===== config.mk =====
export PLATFORM = asap7
export DESIGN_NAME = systolic_feeder_flat
export DESIGN_NICKNAME = d
export VERILOG_FILES = /design/src/rtl/systolic_pkg.sv /design/src/rtl/systolic_feeder_if.sv /design/src/rtl/systolic_skew_lane.sv /design/src/rtl/systolic_feeder.sv /design/src/flat_wrapper.sv
export SDC_FILE = /design/constraint.sdc
export NUM_CORES = 2
export LEC_CHECK = 0
export BUFFER_PORTS_ARGS = -buffer_cell BUFx2_ASAP7_75t_R
export CORE_UTILIZATION = 35
export CORNER = BC
export DETAILED_ROUTE_END_ITERATION = 8
export PLACE_DENSITY = 0.52
export SLEW_MARGIN = 15
export SYNTH_ARGS = -nofsm -noshare
export SYNTH_HDL_FRONTEND = slang
export SYNTH_HIERARCHICAL = 1
export SYNTH_MINIMUM_KEEP_SIZE = 0
export SYNTH_SLANG_ARGS = --single-unit

===== constraint.sdc =====
# times in ps, capacitances in fF
create_clock -name clk_i -period 4150 [get_ports clk_i]
set_clock_uncertainty 15 [all_clocks]
set_input_delay 1245 -clock clk_i [delete_from_list [all_inputs] [get_ports clk_i]]
set_output_delay 1245 -clock clk_i [all_outputs]
set_load 1 [all_outputs]

===== src/rtl/systolic_pkg.sv =====
// Shared definitions for the systolic array front-end: default sizes,
// FSM state encoding, matrix select codes and width helpers.
package systolic_pkg;

    localparam int DEF_DATA_W    = 32;
    localparam int DEF_N         = 4;
    localparam int DEF_DRAIN_MAX = 16;

    // wr_sel_i encodings
    localparam logic SEL_A = 1'b0;
    localparam logic SEL_B = 1'b1;

    typedef enum logic [1:0] {
        ST_IDLE  = 2'd0,
        ST_FEED  = 2'd1,
        ST_DRAIN = 2'd2,
        ST_DONE  = 2'd3
    } state_t;

    // Width of the wavefront counter t, which spans 0..2N-2.
    function automatic int t_width(input int n);
        return $clog2(2 * n);
    endfunction

    // Width of a row-major element index into an N x N matrix.
    function automatic int addr_width(input int n);
        return $clog2(n * n);
    endfunction

endpackage


===== src/rtl/systolic_feeder_if.sv =====
// Element-wise matrix write port.
// Handshake: a write transfers on a rising clock edge where wr_valid_i and
// wr_ready_o are both high; the requester holds valid, sel, addr and data
// stable until that edge, and ready may drop at any time without a transfer.
interface systolic_feeder_if
    import systolic_pkg::*;
#(
    parameter int DATA_W = DEF_DATA_W,
    parameter int N      = DEF_N
);
    localparam int ADDR_W = addr_width(N);

    logic              wr_valid_i;
    logic              wr_ready_o;
    logic              wr_sel_i;
    logic [ADDR_W-1:0] wr_addr_i;
    logic [DATA_W-1:0] wr_data_i;

    modport master (
        output wr_valid_i,
        output wr_sel_i,
        output wr_addr_i,
        output wr_data_i,
        input  wr_ready_o
    );

    modport slave (
        input  wr_valid_i,
        input  wr_sel_i,
        input  wr_addr_i,
        input  wr_data_i,
        output wr_ready_o
    );

endinterface


===== src/rtl/systolic_skew_lane.sv =====
// One skewed operand lane: picks element (t - LANE) of a stored row/column,
// or zero while the wavefront has not yet reached / has already left the lane.
module systolic_skew_lane
    import systolic_pkg::*;
#(
    parameter int DATA_W = DEF_DATA_W,
    parameter int N      = DEF_N,
    parameter int LANE   = 0,
    parameter int T_W    = t_width(DEF_N)
) (
    input  logic [T_W-1:0]      t_i,
    input  logic [N*DATA_W-1:0] vec_i,
    output logic [DATA_W-1:0]   elem_o
);

    logic [T_W-1:0] w_idx;

    // Unsigned offset with an explicit lower bound check, so no wrapped index is ever read.
    always_comb begin
        w_idx  = t_i - T_W'(LANE);
        elem_o = '0;
        if ((t_i >= T_W'(LANE)) && (w_idx < T_W'(N))) begin
            for (int k = 0; k < N; k++) begin
                if (w_idx == T_W'(k)) begin
                    elem_o = vec_i[k*DATA_W +: DATA_W];
                end
            end
        end
    end

endmodule


===== src/rtl/systolic_feeder.sv =====
// Front-end driver for the N x N systolic multiplier: buffers A and B,
// streams diagonally skewed wavefronts on start, then waits for the array.
module systolic_feeder
    import systolic_pkg::*;
#(
    parameter int DATA_W    = DEF_DATA_W,
    parameter int N         = DEF_N,
    parameter int DRAIN_MAX = DEF_DRAIN_MAX
) (
    input  logic                clk_i,
    input  logic                rst_i,
    systolic_feeder_if.slave    wr,
    input  logic                start_i,
    output logic [N*DATA_W-1:0] left_o,
    output logic [N*DATA_W-1:0] up_o,
    output logic                feed_valid_o,
    input  logic                done_i,
    output logic                busy_o,
    output logic                done_o,
    output logic                err_o,
    output state_t              state_o
);

    localparam int T_W    = t_width(N);
    localparam int D_W    = $clog2(DRAIN_MAX + 1);
    localparam int ADDR_W = addr_width(N);

    state_t              r_state;
    state_t              w_state_next;
    logic [T_W-1:0]      r_t;
    logic [D_W-1:0]      r_drain;
    logic [DATA_W-1:0]   r_mat_a [N*N];
    logic [DATA_W-1:0]   r_mat_b [N*N];
    logic [N*DATA_W-1:0] r_left;
    logic [N*DATA_W-1:0] r_up;
    logic                r_feed_valid;
    logic                r_err;

    logic [N*DATA_W-1:0] w_row_vec [N];
    logic [N*DATA_W-1:0] w_col_vec [N];
    logic [N*DATA_W-1:0] w_left_next;
    logic [N*DATA_W-1:0] w_up_next;
    logic                w_wr_fire;
    logic                w_start;
    logic                w_feed_last;
    logic                w_timeout;

    assign wr.wr_ready_o = (r_state == ST_IDLE);
    assign w_wr_fire     = wr.wr_valid_i && wr.wr_ready_o;
    assign w_start       = (r_state == ST_IDLE) && start_i;
    assign w_feed_last   = (r_state == ST_FEED) && (r_t == T_W'(2*N - 2));
    assign w_timeout     = (r_state == ST_DRAIN) && !done_i && (r_drain == D_W'(DRAIN_MAX - 1));

    // Matrix buffers; an index with no matching entry is simply dropped.
    always_ff @(posedge clk_i or posedge rst_i) begin
        if (rst_i) begin
            for (int k = 0; k < N*N; k++) begin
                r_mat_a[k] <= '0;
                r_mat_b[k] <= '0;
            end
        end else if (w_wr_fire) begin
            for (int k = 0; k < N*N; k++) begin
                if (wr.wr_addr_i == ADDR_W'(k)) begin
                    if (wr.wr_sel_i == SEL_A) r_mat_a[k] <= wr.wr_data_i;
                    if (wr.wr_sel_i == SEL_B) r_mat_b[k] <= wr.wr_data_i;
                end
            end
        end
    end

    // Regroup buffers into per-row (A) and per-column (B) vectors for the lanes.
    always_comb begin
        for (int r = 0; r < N; r++) begin
            w_row_vec[r] = '0;
            w_col_vec[r] = '0;
            for (int j = 0; j < N; j++) begin
                w_row_vec[r][j*DATA_W +: DATA_W] = r_mat_a[r*N + j];
                w_col_vec[r][j*DATA_W +: DATA_W] = r_mat_b[j*N + r];
            end
        end
    end

    for (genvar g = 0; g < N; g++) begin : g_lane
        systolic_skew_lane #(.DATA_W(DATA_W), .N(N), .LANE(g), .T_W(T_W)) u_row (
            .t_i    (r_t),
            .vec_i  (w_row_vec[g]),
            .elem_o (w_left_next[g*DATA_W +: DATA_W])
        );
        systolic_skew_lane #(.DATA_W(DATA_W), .N(N), .LANE(g), .T_W(T_W)) u_col (
            .t_i    (r_t),
            .vec_i  (w_col_vec[g]),
            .elem_o (w_up_next[g*DATA_W +: DATA_W])
        );
    end

    // FSM state register.
    always_ff @(posedge clk_i or posedge rst_i) begin
        if (rst_i) r_state <= ST_IDLE;
        else       r_state <= w_state_next;
    end

    // Next-state logic; done_i only matters once the feed is over.
    always_comb begin
        w_state_next = r_state;
        case (r_state)
            ST_IDLE:  if (start_i) w_state_next = ST_FEED;
            ST_FEED:  if (w_feed_last) w_state_next = ST_DRAIN;
            ST_DRAIN: if (done_i || w_timeout) w_state_next = ST_DONE;
            ST_DONE:  w_state_next = ST_IDLE;
            default:  w_state_next = ST_IDLE;
        endcase
    end

    // Wavefront counter t and drain timeout counter, both zero outside their state.
    always_ff @(posedge clk_i or posedge rst_i) begin
        if (rst_i) begin
            r_t     <= '0;
            r_drain <= '0;
        end else begin
            r_t     <= (r_state == ST_FEED)  ? r_t + T_W'(1)     : '0;
            r_drain <= (r_state == ST_DRAIN) ? r_drain + D_W'(1) : '0;
        end
    end

    // Registered operand outputs: wavefront t appears the cycle after t is current.
    always_ff @(posedge clk_i or posedge rst_i) begin
        if (rst_i) begin
            r_left       <= '0;
            r_up         <= '0;
            r_feed_valid <= 1'b0;
        end else begin
            r_left       <= (r_state == ST_FEED) ? w_left_next : '0;
            r_up         <= (r_state == ST_FEED) ? w_up_next   : '0;
            r_feed_valid <= (r_state == ST_FEED);
        end
    end

    // Sticky timeout flag, cleared by the next accepted start.
    always_ff @(posedge clk_i or posedge rst_i) begin
        if (rst_i)          r_err <= 1'b0;
        else if (w_start)   r_err <= 1'b0;
        else if (w_timeout) r_err <= 1'b1;
    end

    assign left_o       = r_left;
    assign up_o         = r_up;
    assign feed_valid_o = r_feed_valid;
    assign busy_o       = (r_state == ST_FEED) || (r_state == ST_DRAIN);
    assign done_o       = (r_state == ST_DONE);
    assign err_o        = r_err;
    assign state_o      = r_state;

endmodule

===== src/flat_wrapper.sv =====
// flat-port wrapper written by rule: the top's interface ports become plain ports
module systolic_feeder_flat import systolic_pkg::*;
#(
    parameter int DATA_W    = DEF_DATA_W,
    parameter int N         = DEF_N,
    parameter int DRAIN_MAX = DEF_DRAIN_MAX
)
  (clk_i, rst_i, start_i, left_o, up_o, feed_valid_o, done_i, busy_o, done_o, err_o, state_o, wr_wr_valid_i, wr_wr_sel_i, wr_wr_addr_i, wr_wr_data_i, wr_wr_ready_o);
  systolic_feeder_if #(.DATA_W(DATA_W), .N(N)) wr_i ();
  input  logic clk_i;
  input  logic rst_i;
  input  logic start_i;
  output logic [N*DATA_W-1:0] left_o;
  output logic [N*DATA_W-1:0] up_o;
  output logic feed_valid_o;
  input  logic done_i;
  output logic busy_o;
  output logic done_o;
  output logic err_o;
  output state_t state_o;
  input wire logic [$bits(wr_i.wr_valid_i)-1:0] wr_wr_valid_i;
  input wire logic [$bits(wr_i.wr_sel_i)-1:0] wr_wr_sel_i;
  input wire logic [$bits(wr_i.wr_addr_i)-1:0] wr_wr_addr_i;
  input wire logic [$bits(wr_i.wr_data_i)-1:0] wr_wr_data_i;
  output wire logic [$bits(wr_i.wr_ready_o)-1:0] wr_wr_ready_o;
  assign wr_i.wr_valid_i = wr_wr_valid_i;
  assign wr_i.wr_sel_i = wr_wr_sel_i;
  assign wr_i.wr_addr_i = wr_wr_addr_i;
  assign wr_i.wr_data_i = wr_wr_data_i;
  assign wr_wr_ready_o = wr_i.wr_ready_o;
  systolic_feeder #(.DATA_W(DATA_W), .N(N), .DRAIN_MAX(DRAIN_MAX)) u_core (.clk_i(clk_i), .rst_i(rst_i), .wr(wr_i), .start_i(start_i), .left_o(left_o), .up_o(up_o), .feed_valid_o(feed_valid_o), .done_i(done_i), .busy_o(busy_o), .done_o(done_o), .err_o(err_o), .state_o(state_o));
endmodule

===== asap7_excerpts/config.mk =====
# Excerpt of asap7/config.mk
# The design's config.mk overrides what is set with ?=.
export DONT_USE_CELLS          = *x1p*_ASAP7* *xp*_ASAP7*
export DONT_USE_CELLS          += SDF* ICG*
export IO_PLACER_H             ?= M4
export IO_PLACER_V             ?= M5
export PLACE_DENSITY ?= 0.60
export MIN_ROUTING_LAYER       ?= M2
export MIN_CLK_ROUTING_LAYER   ?= M4
export MAX_ROUTING_LAYER       ?= M7

===== asap7_excerpts/tech.lef =====
# Excerpt of asap7/lef/asap7_tech_1x_201209.lef
LAYER M2
  TYPE ROUTING ;
  DIRECTION HORIZONTAL ;
  WIDTH 0.018 ;
  PITCH 0.045 0.036 ;
END M2
LAYER M3
  TYPE ROUTING ;
  DIRECTION VERTICAL ;
  PITCH 0.036 ;
  WIDTH 0.018 ;
END M3
LAYER M4
  TYPE ROUTING ;
  DIRECTION HORIZONTAL ;
  PITCH 0.048 ;
  WIDTH 0.024 ;
END M4
LAYER M5
  TYPE ROUTING ;
  DIRECTION VERTICAL ;
  PITCH 0.048 ;
  WIDTH 0.024 ;
END M5
LAYER M6
  TYPE ROUTING ;
  DIRECTION HORIZONTAL ;
  PITCH 0.064 ;
  WIDTH 0.032 ;
END M6
LAYER M7
  TYPE ROUTING ;
  DIRECTION VERTICAL ;
  PITCH 0.064 ;
  WIDTH 0.032 ;
  TYPE ROUTING ;
  DIRECTION VERTICAL ;
END M7
# Excerpt of asap7/lef/asap7sc7p5t_28_R_1x_220121a.lef
SITE asap7sc7p5t
  CLASS CORE ;
  SIZE 0.054 BY 0.270 ;
END asap7sc7p5t

===== asap7_excerpts/setRC.tcl =====
# Excerpt of asap7/setRC.tcl
# Resistance in kohm and capacitance in fF, per um of wire. Final timing uses extracted values instead.
set_layer_rc -layer M2 -resistance 4.62311E-02 -capacitance 1.84542E-01
set_layer_rc -layer M3 -resistance 3.63251E-02 -capacitance 1.53955E-01
set_layer_rc -layer M4 -resistance 2.03083E-02 -capacitance 1.89434E-01
set_layer_rc -layer M5 -resistance 1.93005E-02 -capacitance 1.71593E-01
set_layer_rc -layer M6 -resistance 1.18619E-02 -capacitance 1.76146E-01
set_layer_rc -layer M7 -resistance 1.25311E-02 -capacitance 1.47030E-01
set_wire_rc -signal -resistance 3.23151E-02 -capacitance 1.73323E-01
set_wire_rc -clock -resistance 5.13971E-02 -capacitance 1.44549E-01

===== asap7_excerpts/cells.lib =====
/* Parts of the Liberty data used for synthesis and timing (excerpt, values as in the source). It
   holds, for a selection of cell families, the type with the most instances after synthesis. It
   also covers part of the worst setup path after layout. Some of that path's arcs have their delay
   table, in full. All files have the units and conditions of the first. Other cells, attributes and
   tables are omitted. */
/* asap7/lib/NLDM/asap7sc7p5t_AO_RVT_FF_nldm_211120.lib.gz */
library (asap7sc7p5t_AO_RVT_FF_nldm_211120) {
  delay_model : table_lookup;
  capacitive_load_unit (1,ff);
  leakage_power_unit : "1pW";
  time_unit : "1ps";
  voltage_unit : "1V";
  input_threshold_pct_fall : 50;
  input_threshold_pct_rise : 50;
  nom_temperature : 0;
  nom_voltage : 0.77;
  output_threshold_pct_fall : 50;
  output_threshold_pct_rise : 50;
  slew_lower_threshold_pct_fall : 10;
  slew_lower_threshold_pct_rise : 10;
  slew_upper_threshold_pct_fall : 90;
  slew_upper_threshold_pct_rise : 90;
  operating_conditions (PVT_0P77V_0C) {
    process : 1;
    temperature : 0;
    voltage : 0.77;
  }
  cell (AO21x1_ASAP7_75t_R) {
    area : 0.08748;
    leakage_power () {
      value : 82.0151;
    }
    pin (Y) {
      direction : output;
      function : "(A1 * A2) + (B)";
      max_capacitance : 46.08;
    }
    pin (A1) {
      direction : input;
      capacitance : 0.620008;
    }
    pin (A2) {
      direction : input;
      capacitance : 0.634173;
    }
    pin (B) {
      direction : input;
      capacitance : 0.634463;
    }
  }
}
/* asap7/lib/NLDM/asap7sc7p5t_INVBUF_RVT_FF_nldm_220122.lib.gz */
library (asap7sc7p5t_INVBUF_RVT_FF_nldm_211120) {
  lu_table_template (delay_template_7x7_x1) {
    variable_1 : input_net_transition;
    variable_2 : total_output_net_capacitance;
  }
  cell (BUFx16f_ASAP7_75t_R) {
    area : 0.32076;
    pin (Y) {
      direction : output;
      function : "A";
      max_capacitance : 737.28;
      timing () {
        related_pin : "A";
        timing_sense : positive_unate;
        timing_type : combinational;
        cell_fall (delay_template_7x7_x1) {
          index_1 ("5, 10, 20, 40, 80, 160, 320");
          index_2 ("11.52, 23.04, 46.08, 92.16, 184.32, 368.64, 737.28");
          values ( \
            "15.4053, 17.999, 22.4771, 30.6603, 46.48, 77.8722, 140.54", \
            "17.0879, 19.6877, 24.1562, 32.3542, 48.1781, 79.5709, 142.238", \
            "20.2969, 22.8944, 27.3679, 35.5631, 51.3847, 82.7892, 145.46", \
            "25.4701, 28.1617, 32.7089, 40.966, 56.8018, 88.1739, 150.842", \
            "32.6718, 35.5343, 40.2297, 48.6164, 64.4996, 96.0238, 158.592", \
            "42.729, 45.7778, 50.755, 59.3218, 75.3226, 106.664, 169.523", \
            "56.9283, 60.3808, 65.7906, 74.7823, 90.9031, 122.372, 184.651" \
          );
        }
      }
    }
    pin (A) {
      direction : input;
      capacitance : 2.5975;
    }
  }
  cell (INVx1_ASAP7_75t_R) {
    area : 0.04374;
    leakage_power () {
      value : 32.6162;
    }
    pin (Y) {
      direction : output;
      function : "!A";
      max_capacitance : 46.08;
    }
    pin (A) {
      direction : input;
      capacitance : 0.683716;
    }
  }
}
/* asap7/lib/NLDM/asap7sc7p5t_OA_RVT_FF_nldm_211120.lib.gz */
library (asap7sc7p5t_OA_RVT_FF_nldm_211120) {
  cell (OA21x2_ASAP7_75t_R) {
    area : 0.10206;
    leakage_power () {
      value : 118.393;
    }
    pin (Y) {
      direction : output;
      function : "(A1 * B) + (A2 * B)";
      max_capacitance : 92.16;
    }
    pin (A1) {
      direction : input;
      capacitance : 0.618357;
    }
    pin (A2) {
      direction : input;
      capacitance : 0.64849;
    }
    pin (B) {
      direction : input;
      capacitance : 0.636321;
    }
  }
}
/* asap7/lib/NLDM/asap7sc7p5t_SIMPLE_RVT_FF_nldm_211120.lib.gz */
library (asap7sc7p5t_SIMPLE_RVT_FF_nldm_250407) {
  cell (NAND2x1_ASAP7_75t_R) {
    area : 0.08748;
    cell_leakage_power : 73.0228;
    leakage_power () {
      value : 73.0228;
    }
    pin (Y) {
      direction : output;
      function : "(!A) + (!B)";
      max_capacitance : 46.08;
    }
    pin (A) {
      direction : input;
      capacitance : 1.07898;
    }
    pin (B) {
      direction : input;
      capacitance : 1.08055;
    }
  }
}
/* asap7/lib/NLDM/asap7sc7p5t_SEQ_RVT_FF_nldm_220123.lib */
library (asap7sc7p5t_SEQ_RVT_FF_nldm_220123) {
  lu_table_template (delay_template_7x7) {
    variable_1 : input_net_transition;
    variable_2 : total_output_net_capacitance;
  }
  cell (DFFASRHQNx1_ASAP7_75t_R) {
    area : 0.37908;
    leakage_power () {
      value : 190.671;
    }
    pin (QN) {
      direction : output;
      function : "IQN";
      max_capacitance : 46.08;
      timing () {
        related_pin : "CLK";
        timing_sense : non_unate;
        timing_type : rising_edge;
        cell_fall (delay_template_7x7) {
          index_1 ("5, 10, 20, 40, 80, 160, 320");
          index_2 ("0.72, 1.44, 2.88, 5.76, 11.52, 23.04, 46.08");
          values ( \
            "36.5224, 40.4407, 46.7566, 56.3899, 71.9257, 99.6584, 153.253", \
            "38.0546, 41.9779, 48.2945, 57.9249, 73.4601, 101.169, 154.744", \
            "40.8568, 44.7739, 51.0991, 60.73, 76.2625, 103.966, 157.508", \
            "45.0069, 48.9207, 55.2367, 64.8754, 80.4174, 108.155, 161.747", \
            "50.5199, 54.4289, 60.7485, 70.3828, 85.9414, 113.695, 167.257", \
            "57.7569, 61.6462, 67.9493, 77.5765, 93.1119, 120.851, 174.49", \
            "66.8251, 70.6945, 76.9778, 86.5942, 102.135, 129.85, 183.41" \
          );
        }
      }
    }
    pin (CLK) {
      direction : input;
      capacitance : 0.503152;
    }
    pin (D) {
      direction : input;
      capacitance : 0.623429;
    }
    pin (RESETN) {
      direction : input;
      capacitance : 0.802909;
    }
    pin (SETN) {
      direction : input;
      capacitance : 1.16446;
    }
    ff (IQN,IQNN) {
      clear : "!SETN";
      clocked_on : "CLK";
      next_state : "!D";
      preset : "!RESETN";
    }
  }
}

Use of the excerpt's cells after synthesis
{"cell": "INVx1", "n": 1306, "total_area_um2": 57.124}
{"cell": "DFFASRHQNx1", "n": 1292, "total_area_um2": 489.771}
{"cell": "OA21x2", "n": 1026, "total_area_um2": 104.714}
{"cell": "NAND2x1", "n": 493, "total_area_um2": 43.128}
{"cell": "AO21x1", "n": 450, "total_area_um2": 39.366}
{"cell": "other types (39)", "n": 2033, "total_area_um2": 210.871}
{"cell": "total", "n": 6600, "total_area_um2": 944.974}

Cell delays on the worst setup path of the routed design
Loads are pin plus wire capacitance. Wire resistance can move a delay away from a plain table lookup.
{"block": "layout_launch", "path_type": "register to output", "launch_clk_at_ps": 79.6}
{"cell": "DFFASRHQNx1", "pins": "CLK -> QN", "edge_in_out": "rise -> fall", "input_wire_delay_ps": 0.0, "in_slew_ps": 13.0, "fanout": 21, "output_load_fF": 21.22, "arc_delay_ps": 93.6, "out_arrival_ps": 173.2}
{"cell": "BUFx6f", "pins": "A -> Y", "edge_in_out": "fall -> fall", "input_wire_delay_ps": 7.7, "in_slew_ps": 125.4, "fanout": 46, "output_load_fF": 49.72, "arc_delay_ps": 37.5, "out_arrival_ps": 218.4}
{"cell": "BUFx16f", "pins": "A -> Y", "edge_in_out": "fall -> fall", "input_wire_delay_ps": 22.2, "in_slew_ps": 89.3, "fanout": 65, "output_load_fF": 53.78, "arc_delay_ps": 33.3, "out_arrival_ps": 274.0}
{"cell": "INVx1", "pins": "A -> Y", "edge_in_out": "fall -> rise", "input_wire_delay_ps": 31.3, "in_slew_ps": 104.4, "fanout": 5, "output_load_fF": 3.33, "arc_delay_ps": 34.0, "out_arrival_ps": 339.3}
{"cell": "AND2x2", "pins": "A -> Y", "edge_in_out": "rise -> rise", "input_wire_delay_ps": 0.1, "in_slew_ps": 43.1, "fanout": 5, "output_load_fF": 6.18, "arc_delay_ps": 27.1, "out_arrival_ps": 366.6}
{"cell": "OR2x2", "pins": "A -> Y", "edge_in_out": "rise -> rise", "input_wire_delay_ps": 2.2, "in_slew_ps": 24.6, "fanout": 1, "output_load_fF": 4.04, "arc_delay_ps": 23.2, "out_arrival_ps": 392.1}
{"cell": "BUFx2", "pins": "A -> Y", "edge_in_out": "rise -> rise", "input_wire_delay_ps": 1.8, "in_slew_ps": 17.3, "fanout": 1, "output_load_fF": 1.32, "arc_delay_ps": 16.1, "out_arrival_ps": 410.0}
{"block": "layout_path_end", "arrival_ps": 410.2, "required_time_ps": 2890.0, "slack_ps": 2479.8}

==> impl_metrics.csv <==
group,metric,value,unit
logic_synthesis,synth.ff_latch_count,1292,
logic_synthesis,yosysWarnings,41,
clock_tree,cts-htree-levels,3,
worst_setup_path,crit-reg2reg-launch,"u_core/state_o[1]$_DFFE_PP0P_",
power_and_ir_drop,report.power.total,1.76,mW
routing,drt_pre_antenna_iters,7,
routing,avgViaCountPerCell,7.70,
logic_synthesis,adder_cell_share_of_the_synthesized_area,0,
worst_setup_path,crit_path_kind,"reg2out",
timing,clock.fmax,0.599,GHz
timing,timing.max_slew.rel_slack,0.136,
clock_tree,clk_latency,84,ps
routing,final_wl,26100,µm
routing,routed_length_per_instance,3.11,µm
cells_and_area,post_route_cells_drive_above_1_share,0.295,
cells_and_area,antenna_cells_inserted,0,
timing,finalSetupTns,0,ps
clock_tree,post_cts.resized_instances,0,
worst_hold_path,min-delay-path-class,"reg2reg",
worst_setup_path,setup.worst_path.end,"busy_o",
logic_synthesis,synth_area,945,µm²
logic_synthesis,netlist-cell-type-count,44,
global_routing,grt_util_all_layers,0.104,
global_routing,grt_pass1_vias,56336,
cells_and_area,post-route-util,0.385,
timing,report.final.setup_viol,0,
logic_synthesis,syn_avg_cell_area,0.143,µm²
timing,final-hold-violation-count,0,
worst_setup_path,regToRegEndpoint,"u_core/r_mat_a[411]$_DFFE_PP0P_",
timing,layout_worst_path_cycle_share,0.402,
timing,final-max-slew-violation-count,0,
logic_synthesis,dominantRegCellSynth,"DFFASRHQNx1_ASAP7_75t_R",
timing,tightestPinTransition,276,ps
logic_synthesis,synthSimpleGateAreaFrac,0.152,
worst_setup_path,cp_max_fo,65,
logic_synthesis,yosysSeqAreaShare,0.518,
logic_synthesis,synth_comb_area_leader,"compound AO/OA/AOI/OAI gates",
logic_synthesis,postSynthCellCount,6600,
worst_setup_path,timing.critical_path.arrival,410,ps
power_and_ir_drop,powerDensity,1700,nW/µm²
cells_and_area,fin_nets,7800,
clock_tree,cts_tree,"done",
clock_tree,cts.hold.buffers_added,0,
cells_and_area,final.fill_count,13131,
worst_setup_path,rrSetupSlack,3622,ps
placement,portBuffers,304,
floorplanning,floorplan.die.height,54.0,µm
logic_synthesis,ys_async_sr_fraction,1.00,
routing,route.vias.total,64637,
routing,drcViolationCount,0,
logic_synthesis,synth_top_cell_area_share,0.518,
global_routing,wire_length_of_the_first_global_routing_pass,37100,µm
worst_setup_path,critical_path.endpoint_type,"output pin",
logic_synthesis,synth_compound_area_frac,0.213,
routing,drt_first_iter_violations,1509,
outcome,status,"complete, no violations",
clock_tree,clock-sinks,1292,
timing,setup_repair_after_global_routing_missed_its_margin,"false",
job,max_cap_violations,0,
floorplanning,floorplan.core_area,2690,µm²
global_routing,grt_start_max_net_pins,129,
clock_tree,clk_transition_reported_paths,13,ps
worst_setup_path,cp.required,2890,ps
worst_setup_path,critPathLaunch,"u_core/state_o[1]$_DFFE_PP0P_",
logic_synthesis,synth.top_cells.by_area,"DFFASRHQNx1_ASAP7_75t_R (52%), OA21x2_ASAP7_75t_R (11%), INVx1_ASAP7_75t_R (6.0%)",
floorplanning,initial_core_util,0.351,
floorplanning,io-pin-count,305,
floorplanning,floorplan.die.width,54.0,µm
placement,dp.final_hpwl,14400,µm
logic_synthesis,post_synth_xor_area_fraction,0.000509,
worst_setup_path,worst_setup_path_start_kind,"flop",
power_and_ir_drop,p_leak,534,nW
power_and_ir_drop,irDropWorstVdd,0.646,mV
logic_synthesis,synthDominantAreaCellType,"DFFASRHQNx1_ASAP7_75t_R",
floorplanning,core.rowCount,192,
global_routing,grt_overflow_total,0,
clock_tree,cts_made_buffers,75,
timing,fin_crit,1670,ps
worst_setup_path,reg2regPathDepth,5,
floorplanning,design.die.area,2910,µm²
placement,gpl.final_weighted_congestion,0.555,
routing,drtAntennaViolNets,0,
clock_tree,clockBufferDepth,3,
clock_tree,post_cts_setup_buffer_count,0,
cells_and_area,area.growth.synth_to_final,9.52,%
clock_tree,cell_at_the_root_of_the_clock_tree,"BUFx16f_ASAP7_75t_R",
==> synth_stat cells, drive strengths merged, types with 32 or more instances <==
library cell  number
AO222             96
AND2             303
INV             1321
AO21             450
AO221             62
AO22             160
AND3             303
NAND2            494
OR2              165
BUF              575
OR3              177
AO211             32
DFFASRHQN       1292
OA21            1026
AND4              97
==> critical path, stage by stage, from the launching register on <==
cell and delay [ps]:
DFFASRHQNx1_ASAP7_75t_R 94, BUFx6f_ASAP7_75t_R 38, BUFx16f_ASAP7_75t_R 33, INVx1_ASAP7_75t_R 34, AND2x2_ASAP7_75t_R 27, OR2x2_ASAP7_75t_R 23, BUFx2_ASAP7_75t_R 16
==> placed cells by master, fill, tap and decap left out, types with 167 or more instances in the layout <==
cell,count
TIEHIx1_ASAP7_75t_R,1292
AND3x1_ASAP7_75t_R,302
OA21x2_ASAP7_75t_R,1026
NAND2x1_ASAP7_75t_R,492
BUFx2_ASAP7_75t_R,326
AO21x1_ASAP7_75t_R,450
DFFASRHQNx1_ASAP7_75t_R,1292
OR3x1_ASAP7_75t_R,167
INVx1_ASAP7_75t_R,1302
AND2x2_ASAP7_75t_R,278
==> registers in the layout, summed over array words and instances, names as in the netlist, 2 cells and up <==
| name | count |
|---|---|
| u_core/r_drain | 5 |
| u_core/r_t | 3 |
| u_core/r_mat_a | 512 |
| u_core/up_o | 128 |
| u_core/r_mat_b | 512 |
| u_core/left_o | 128 |
| u_core/state_o | 2 |
==> where the power goes <==
part           switching, mW  total, mW  internal, mW
Clock                  0.178      0.447         0.269
Sequential            0.0464      0.595         0.549
Combinational          0.356      0.713         0.357
Total                  0.580       1.76          1.17
==> worst min-delay path by stage <==
stage | slack (ps) | cells after the start | end | start
2_1_floorplan | 24 | 1 | u_core/err_o$_DFFE_PP0P_ | u_core/err_o$_DFFE_PP0P_
3_3_place_gp | 26 | 1 | u_core/err_o$_DFFE_PP0P_ | u_core/err_o$_DFFE_PP0P_
3_5_place_dp | 28 | 1 | u_core/err_o$_DFFE_PP0P_ | u_core/err_o$_DFFE_PP0P_
4_1_cts | 28 | 1 | u_core/err_o$_DFFE_PP0P_ | u_core/err_o$_DFFE_PP0P_
5_1_grt | 30 | 1 | u_core/err_o$_DFFE_PP0P_ | u_core/err_o$_DFFE_PP0P_
6_report | 28 | 1 | u_core/err_o$_DFFE_PP0P_ | u_core/err_o$_DFFE_PP0P_
==> metrics by stage <==
| step | std cells | hold WS, ps | instance area [µm²] | setup WS (ps) |
|---|---|---|---|---|
| floorplan | 7891 | 24.4 | 1000 | 386 |
| detailed placement | 8258 | 27.6 | 994 | 2506 |
| global route | 8393 | 29.8 | 1030 | 2452 |
| global placement | 8258 | 26.1 | 994 | 2508 |
| CTS | 8392 | 27.8 | 1030 | 2466 |
| finish | 8393 | 28.2 | 1030 | 2480 |
==> cell families (layout without fill, tap and decap cells) <==
kind of cell	after synthesis	after routing
buf+inv	1896	1820
compound gates	1834	1834
simple gates	1574	1574
flops	1292	1292
xor+xnor	3	3
other cells	1	1292
==> final cells by class <==
class | count | area, µm² | share of cell area
Clock buffer | 116 | 37.5 | 0.0363
Clock inverter | 18 | 2.70 | 0.00261
Inverter | 1321 | 58.4 | 0.0564
Multi-Input combinational cell | 3411 | 345 | 0.333
Sequential cell | 1292 | 490 | 0.473
Tap cell | 578 | 16.9 | 0.0163
Tie cell | 1292 | 56.5 | 0.0546
Timing Repair Buffer | 365 | 28.2 | 0.0272
==> per-layer routing <==
| layer | GRT usage | wire length (µm) |
|---|---|---|
| M2 | 0.254 | 10400 |
| M3 | 0.214 | 12700 |
| M4 | 0.0252 | 2360 |
| M5 | 0.0155 | 586 |
| M6 | 0 | 8 |
| M7 | 0 | 0 |
No activity file was read; power rests on OpenSTA's default activity.
